`src/rtl/alu_result_stage.sv`:
```
// Two-entry result FIFO that derives {N,Z,C,V}, drops nops and accumulates sticky flags.
// Latency: one cycle into an empty queue. in_ready depends only on occupancy, never on out_ready.
module alu_result_stage (
  input  logic        clk,
  input  logic        rst_n,
  input  logic        in_valid,
  output logic        in_ready,
  input  logic [2:0]  control,
  input  logic [31:0] bus_in,
  input  logic        c_in,
  input  logic        v_in,
  output logic        out_valid,
  input  logic        out_ready,
  output logic [31:0] out_data,
  output logic [3:0]  out_flags,
  output logic [3:0]  sticky_flags,
  input  logic        clr_sticky,
  output logic [1:0]  count
);

  typedef struct packed {
    logic [31:0] data;
    logic [3:0]  flags;
  } entry_t;

  entry_t     mem [2];
  logic       wrPtr;
  logic       rdPtr;
  logic       doEnq;
  logic       doDeq;
  logic [3:0] newFlags;
  entry_t     headEntry;

  assign in_ready  = (count != 2'd2);
  assign out_valid = (count != 2'd0);

  assign newFlags = {bus_in[31], (bus_in == 32'h0), c_in, v_in};
  // Nops finish the handshake but never occupy a slot.
  assign doEnq    = in_valid && in_ready && (control != 3'b000);
  assign doDeq    = out_valid && out_ready;

  assign headEntry = mem[rdPtr];
  assign out_data  = out_valid ? headEntry.data  : 32'h0;
  assign out_flags = out_valid ? headEntry.flags : 4'h0;

  always_ff @(posedge clk) begin
    if (!rst_n) begin
      mem[0]       <= '0;
      mem[1]       <= '0;
      wrPtr        <= 1'b0;
      rdPtr        <= 1'b0;
      count        <= 2'd0;
      sticky_flags <= 4'h0;
    end else begin
      if (doEnq) begin
        mem[wrPtr] <= '{data: bus_in, flags: newFlags};
        wrPtr      <= ~wrPtr;
      end
      if (doDeq) begin
        rdPtr <= ~rdPtr;
      end

      case ({doEnq, doDeq})
        2'b10:   count <= count + 2'd1;
        2'b01:   count <= count - 2'd1;
        default: count <= count;
      endcase

      // A clear coinciding with an enqueue keeps only the new entry's flags.
      if (clr_sticky) begin
        sticky_flags <= doEnq ? newFlags : 4'h0;
      end else if (doEnq) begin
        sticky_flags <= sticky_flags | newFlags;
      end
    end
  end

endmodule

```
`config.mk`:
```
export PLATFORM = asap7
export DESIGN_NAME = alu_result_stage
export DESIGN_NICKNAME = d
export VERILOG_FILES = /design/src/rtl/alu_result_stage.sv
export SDC_FILE = /design/constraint.sdc
export NUM_CORES = 1
export LEC_CHECK = 0
export ABC_AREA = 1
export BUFFER_PORTS_ARGS = -buffer_cell BUFx2_ASAP7_75t_R
export CAP_MARGIN = 20
export CORE_MARGIN = 0.75
export CORE_UTILIZATION = 40
export CORNER = TC
export DETAILED_ROUTE_END_ITERATION = 12
export HOLD_SLACK_MARGIN = 10.0
export SYNTH_ARGS = -nofsm -noshare
export SYNTH_HDL_FRONTEND = slang
export SYNTH_SLANG_ARGS = --single-unit
```
`constraint.sdc`:
```
# times in ps, capacitances in fF
create_clock -name clk -period 320 [get_ports clk]
set_input_delay 16 -clock clk [delete_from_list [all_inputs] [get_ports clk]]
set_output_delay 16 -clock clk [all_outputs]
set_load 1 [all_outputs]
```
==> flow_metrics.tcl, run 1 <==
set metrics [dict create \
    setup_viol 0 \
    port_buffers 85 \
    power.total_uw 730 \
    leakagePower_nw 65.2 \
    cts.sinks 79 \
    critical_path_peak_fanout 22 \
    drt-initial-drc-count 54 \
    post-synth-top-area-cell "DFFHQNx1" \
    filler_instances 748 \
    final_layout_size_suffix_gt1_share_pct 45.6 \
    clk_latency_ps 65 \
    clock-skew-final_ps 4.63 \
    post_drt_wl_per_cell_um 1.59 \
    clock_path_buffers 2 \
    max_stage_delay_ps 81 \
    finish.cell_count_without_fillers 718 \
    wl_m4_um 76 \
    detail_route.vias_per_cell 5.90 \
    chipHeight_um 13.3 \
    finalCriticalPeriod_ps 301 \
    floorplan.initialDensity_pct 40.7 \
    area_growth_syn_to_layout_pct 30.7 \
    m2_length_um 506 \
    post_synth_main_area_contributors "DFFHQNx1, NOR2x1, OAI22x1" \
    synth_async_sr_flop_share_pct 0 \
    synth.ff_latch_count 79 \
    mappedNetlistNets 479 \
    worst_ep_arrival_time_ps 285 \
    post-route-cell-area_um2 72.7 \
    drc_errors 0 \
    fin_util_pct 53.2 \
    max-slew-margin-rel_pct 64.3 \
    synth.cell_area_um2 55.6 \
    worst_ep_required_time_ps 304 \
    seq_area_frac_synth_pct 41.4 \
    postSynthAreaPerCell_um2 0.127 \
    yosysMostFrequentCell "INVx1" \
    worst_path_max_delay_cell "DFFHQNx2" \
    power.density_mw_per_mm2 10000 \
    clockRootBuffer "BUFx4" \
    grt_setup_unrepaired "false" \
    layout.nets 669 \
    place_congestion 0.525 \
    worst_pin_slew_ps 114 \
    grt_first_pass_wirelength_um 1880 \
    final-max-slew-violation-count 0 \
    grt_max_degree 37 \
    grt_remaining_overflow 0 \
    antenna_cells 0 \
    dieWidth_um 13.3 \
    holdCritPathClass "input port to flop" \
    route.antenna.remaining_nets 0 \
    setup.worst_path.class "flop to output port" \
    synth_largest_type_area_fraction_pct 41.4 \
    cts_max_level 3 \
    crit_path_cell_trace "AND2x2 -> INVx1 -> BUFx3 -> OA211x2 -> BUFx2" \
    overall_global_routing_resource_usage_pct 8.15 \
    cts_inserted_buffers 9 \
    seqCellArea_um2 23.1 \
    max_freq_mhz 3330 \
    detailed_place.area_um2 62.6 \
    multi_input_gate_area_um2 25.7 \
    vdd.ir_drop.worst_mv 3.19 \
    vias 4236 \
    first_global_vias 4261 \
    routed_wl_um 1140 \
    core_region_area_um2 137 \
    outcome "complete, no violations" \
    yosys_most_used_dff "DFFHQNx1" \
    clk_transition_reported_paths_ps 27 \
    dpl.cell_count 594 \
    cp_num_buf_inv 3 \
    start_kind "flop" \
    ys.warnings.count 1 \
    synthCells 437 \
    cap_viol_max_count 0 \
    wl_m3_um 517 \
    final_hold_viol_count 0 \
    end_kind "output port" \
    dieArea_um2 177 \
    final.period_utilization_pct 94.0 \
    post-place-ws_ps 45.8 \
    dp_hpwl_um 741 \
    ios 86 \
    firstDrtPassIters 4 \
    synth.distinct_cells 26 \
    cell_rows 43 \
    cts_tree "done" \
    final.setup.worst_slack_ps 19.3 \
    synth_commonest_cells "INVx1, DFFHQNx1, NOR2x1" \
    whs_ps 11.8 \
    worst_path_dominant_cell_family "flip-flops" \
    setup_total_negative_slack_ps 0 \
]
==> layer usage <==
metal  global-route usage (%)  part of all wire [%]  vias to the layer above
M1                          -                     -                     1779
M2                       19.3                    44                     2216
M3                       15.0                    45                      184
M4                       2.72                   6.7                       57
M5                       3.00                   3.6                        0
M6                          0                     0                        0
M7                          0                     0                        -
==> timing repair <==
action                                  CTS  global route
resized for setup                         1             1
cloned                                    0             0
endpoints found under the hold margin    77             1
setup buffers                             0             1
hold buffers                            106             1
endpoints found under the setup margin   22            22
==> state kept, by name (all words and copies together) (netlist names), named ones only <==
name	flops
mem	70
sticky_flags	4
count	2
rdPtr	1
wrPtr	1
==> final cells by class <==
| cell class | instances | area share [%] |
|---|---|---|
| flip-flops and latches | 79 | 31.7 |
| clock inverters | 2 | 0.241 |
| clock buffers | 14 | 2.75 |
| repair buffers | 205 | 21.1 |
| well taps | 86 | 3.45 |
| inverters | 85 | 5.33 |
| multi-input cells | 247 | 35.4 |
==> placed cells by master (no fill, tap or decap), types with 7 or more instances in the layout <==
master    synthesis  routed
NAND2x1          50      50
BUFx2            13     192
AO21x1           27      27
DFFHQNx1         79      76
NOR2x1           61      61
AO21x2           12      12
BUFx4             0       9
OA211x2          35      35
BUFx3             3       9
OAI22x1          34      34
INVx1            81      81
AOI21x1           7       7
==> report_power, final <==
part | leakage, nW | switching [mW] | internal (mW)
registers | 17.7 | 0.0129 | 0.319
clock network | 2.88 | 0.106 | 0.122
logic | 44.6 | 0.0896 | 0.0797
total | 65.2 | 0.209 | 0.521
==> logic make-up (layout without fill, tap and decap cells) <==
family                 after synthesis  after routing  share of synthesized area (%)
AOI/OAI and AO/OA                  123            123                           25.8
DFF                                 79             79                           41.4
buffers and inverters              111            306                           12.4
and+or+nand+nor                    124            124                           20.4
==> path summary, 6_finish.rpt <==
| check | end | startpoint | slack (ps) | cells past startpoint |
|---|---|---|---|---|
| min reg2reg | mem[0][5]$_SDFFCE_PN0P_ | mem[0][5]$_SDFFCE_PN0P_ | 54 | 1 |
| max reg2reg | mem[0][27]$_SDFFCE_PN0P_ | count[0]$_SDFFE_PN0P_ | 35 | 8 |
| max | out_flags[2] | count[1]$_SDFFE_PN0P_ | 19 | 5 |
| min | mem[0][18]$_SDFFCE_PN0P_ | bus_in[14] | 12 | 5 |
==> worst reg2reg max path, stage by stage, from the launching register on <==
cell      delay [ps]
DFFHQNx2          61
BUFx3             31
INVx4             13
OA21x2            28
NAND2x1           20
NOR2x1            22
NAND2x2           14
BUFx6f            32
OAI22x1           56
Note: power is estimated with default switching activity, not from simulation.
==> run 2: changes to the inputs <==
--- a/config.mk
+++ b/config.mk
@@ -8,11 +8,12 @@
 export ABC_AREA = 1
 export BUFFER_PORTS_ARGS = -buffer_cell BUFx2_ASAP7_75t_R
 export CAP_MARGIN = 20
-export CORE_MARGIN = 0.75
+export CORE_MARGIN = 3
 export CORE_UTILIZATION = 40
 export CORNER = TC
 export DETAILED_ROUTE_END_ITERATION = 12
 export HOLD_SLACK_MARGIN = 10.0
+export PLACE_DENSITY = 0.7
 export SYNTH_ARGS = -nofsm -noshare
 export SYNTH_HDL_FRONTEND = slang
 export SYNTH_SLANG_ARGS = --single-unit
==> run 2 against run 1 <==
Largest cell class unchanged. Die area grew 79%. Via count shrank 0.83%. Fmax shrank 1.2%. Sequential power is essentially flat. Setup slack lost 3.6 ps. Critical path depth is the same. Flip-flop and latch count is the same. Cell count shrank 0.42%. First-iteration DRC count grew 11%. Non-clock buffer count shrank 1. Clock skew shrank 0.53 ps. Combinational power is essentially flat.
==> flow_metrics.tcl, run 2 (synthesized netlist as in run 1, its figures left out) <==
set metrics [dict create \
    firstDrtPassIters 4 \
    clockRootBuffer "BUFx4" \
    vdd.ir_drop.worst_mv 3.95 \
    finish.cell_count_without_fillers 715 \
    grt_setup_unrepaired "false" \
    finalCriticalPeriod_ps 304 \
    grt_first_pass_wirelength_um 2070 \
    place_congestion 0.509 \
    ff2ff_path_depth 9 \
    startpoint "count[1]$_SDFFE_PN0P_" \
    grt_max_degree 41 \
    final_hold_viol_count 0 \
    dieWidth_um 17.8 \
    max_freq_mhz 3290 \
    layout.nets 668 \
    most_common_library_cell_in_the_layout_ignoring_fill_and_taps "BUFx2" \
    crit_path_cell_trace "AND2x2 -> INVx1 -> BUFx3 -> OA211x2 -> BUFx2" \
    final-max-slew-violation-count 0 \
    worst_pin_slew_ps 136 \
    cts_tree "done" \
    dpl.cell_count 588 \
    filler_instances 706 \
    largest_register_ff_count 70 \
    max_stage_delay_ps 69 \
    post_drt_wl_per_cell_um 1.83 \
    core_region_area_um2 133 \
    first_global_vias 4141 \
    crit-reg2reg-launch "count[1]$_SDFFE_PN0P_" \
    fin_util_pct 54.8 \
    outcome "complete, no violations" \
    worst_ep_arrival_time_ps 288 \
    leakagePower_nw 65.7 \
    end_kind "output port" \
    critical_path_peak_fanout 36 \
    clk_transition_reported_paths_ps 25 \
    cell_rows 42 \
    whs_ps 13.5 \
    drt-initial-drc-count 60 \
    ios 86 \
    area_growth_syn_to_layout_pct 31.0 \
    grt_remaining_overflow 0 \
    holdCritPathClass "input port to flop" \
    port_buffers 85 \
    route.antenna.remaining_nets 0 \
    registers_with_the_highest_flip_flop_counts "mem (70), sticky_flags (4), count (2)" \
    vias 4201 \
    setup_viol 0 \
    max-slew-margin-rel_pct 57.4 \
    clk_latency_ps 64 \
    cp_num_buf_inv 3 \
    final.period_utilization_pct 95.1 \
    crit_path_end "out_flags[3]" \
    clock_path_buffers 2 \
    dieArea_um2 317 \
    dp_hpwl_um 906 \
    worstSetupPathDepth 5 \
    cts.sinks 79 \
    setup_total_negative_slack_ps 0 \
    worst_path_dominant_cell_family "buffers and inverters" \
    cts_max_level 3 \
    power.density_mw_per_mm2 10300 \
    reg2reg_capture_point "mem[0][27]$_SDFFCE_PN0P_" \
    cap_viol_max_count 0 \
    drc_errors 0 \
    start_kind "flop" \
    detail_route.vias_per_cell 5.88 \
    antenna_cells 0 \
    overall_global_routing_resource_usage_pct 5.01 \
    cts_inserted_buffers 9 \
    chipHeight_um 17.8 \
    setup.worst_path.class "flop to output port" \
    final_layout_size_suffix_gt1_share_pct 45.5 \
    ff2ff_setup_slack_ps 31 \
    floorplan.initialDensity_pct 41.9 \
    worst_path_max_delay_cell "DFFHQNx2" \
    regMostFlops "mem" \
    clock-skew-final_ps 4.10 \
    most-common-layout-cells "BUFx2, INVx1, DFFHQNx1, NOR2x1, NAND2x1" \
    routed_wl_um 1310 \
    worst_ep_required_time_ps 304 \
]
## run 2: worst reg2reg max path, stage delays in order (launching register included)
cell,delay [ps]
DFFHQNx2,72
BUFx3,30
INVx6,10
NAND2x2,11
NAND2x2,13
NOR2x2,23
AOI21x1,28
INVx3,28
BUFx6f,36
OAI22x1,23
## run 2: how the worst min path moves through the flow
| stage | startpoint | slack (ps) | endpoint | depth (start not counted) |
|---|---|---|---|---|
| floorplan | v_in | 24 | mem[0][0]$_SDFFCE_PN0P_ | 2 |
| global placement | c_in | 45 | mem[0][1]$_SDFFCE_PN0P_ | 3 |
| detailed placement | bus_in[23] | 45 | mem[0][27]$_SDFFCE_PN0P_ | 3 |
| CTS | bus_in[14] | 10 | mem[0][18]$_SDFFCE_PN0P_ | 5 |
| global route | clr_sticky | 12 | sticky_flags[0]$_SDFFE_PN0P_ | 5 |
| finish | out_ready | 13 | flop | 4 |
## run 2: metal layers
metal	routed length, um	vias to the layer above	GRT usage [%]	share of wire, %
M5	80	2	2.32	6.1
M1	-	1777	-	-
M2	496	2186	10.5	38
M3	569	179	9.11	44
M4	158	57	2.76	12
M6	0	0	0	0
M7	0	-	0	0
## run 2: timing repair
| item | 4_1_cts | 5_1_grt |
|---|---|---|
| endpoints found under the hold margin | 77 | 1 |
| pin swaps | 0 | 1 |
| setup buffers | 1 | 2 |
| gates cloned | 0 | 0 |
| resized for setup | 2 | 0 |
| endpoints found under the setup margin | 36 | 34 |
| hold buffers | 107 | 1 |
## run 2: final cells by class
| cell class | instances | area [um^2] | share of cell area (%) |
|---|---|---|---|
| timing repair buffer | 204 | 15.3 | 21.0 |
| tap | 84 | 2.45 | 3.36 |
| sequential | 79 | 23.1 | 31.7 |
| inverter | 85 | 3.88 | 5.32 |
| multi-input combinational | 247 | 25.7 | 35.3 |
| clock buffer | 15 | 2.35 | 3.22 |
| clock inverter | 1 | 0.102 | 0.140 |
## run 2: stage by stage
stage                     area (um^2)  setup slack [ps]  power [mW]
final                            72.9              15.7       0.749
after global routing             72.9             0.250       0.774
after CTS                        72.6              3.10       0.755
after detailed placement         62.3              42.6       0.491
after global placement           62.3              46.1       0.490
after floorplan                  55.6              68.0       0.459
## run 2: report_power, final
| part | switching [mW] | internal, mW | leakage [nW] | total, mW |
|---|---|---|---|---|
| registers | 0.0124 | 0.319 | 17.7 | 0.331 |
| clock network | 0.104 | 0.144 | 3.35 | 0.248 |
| logic | 0.0902 | 0.0794 | 44.6 | 0.170 |
| total | 0.207 | 0.543 | 65.7 | 0.749 |
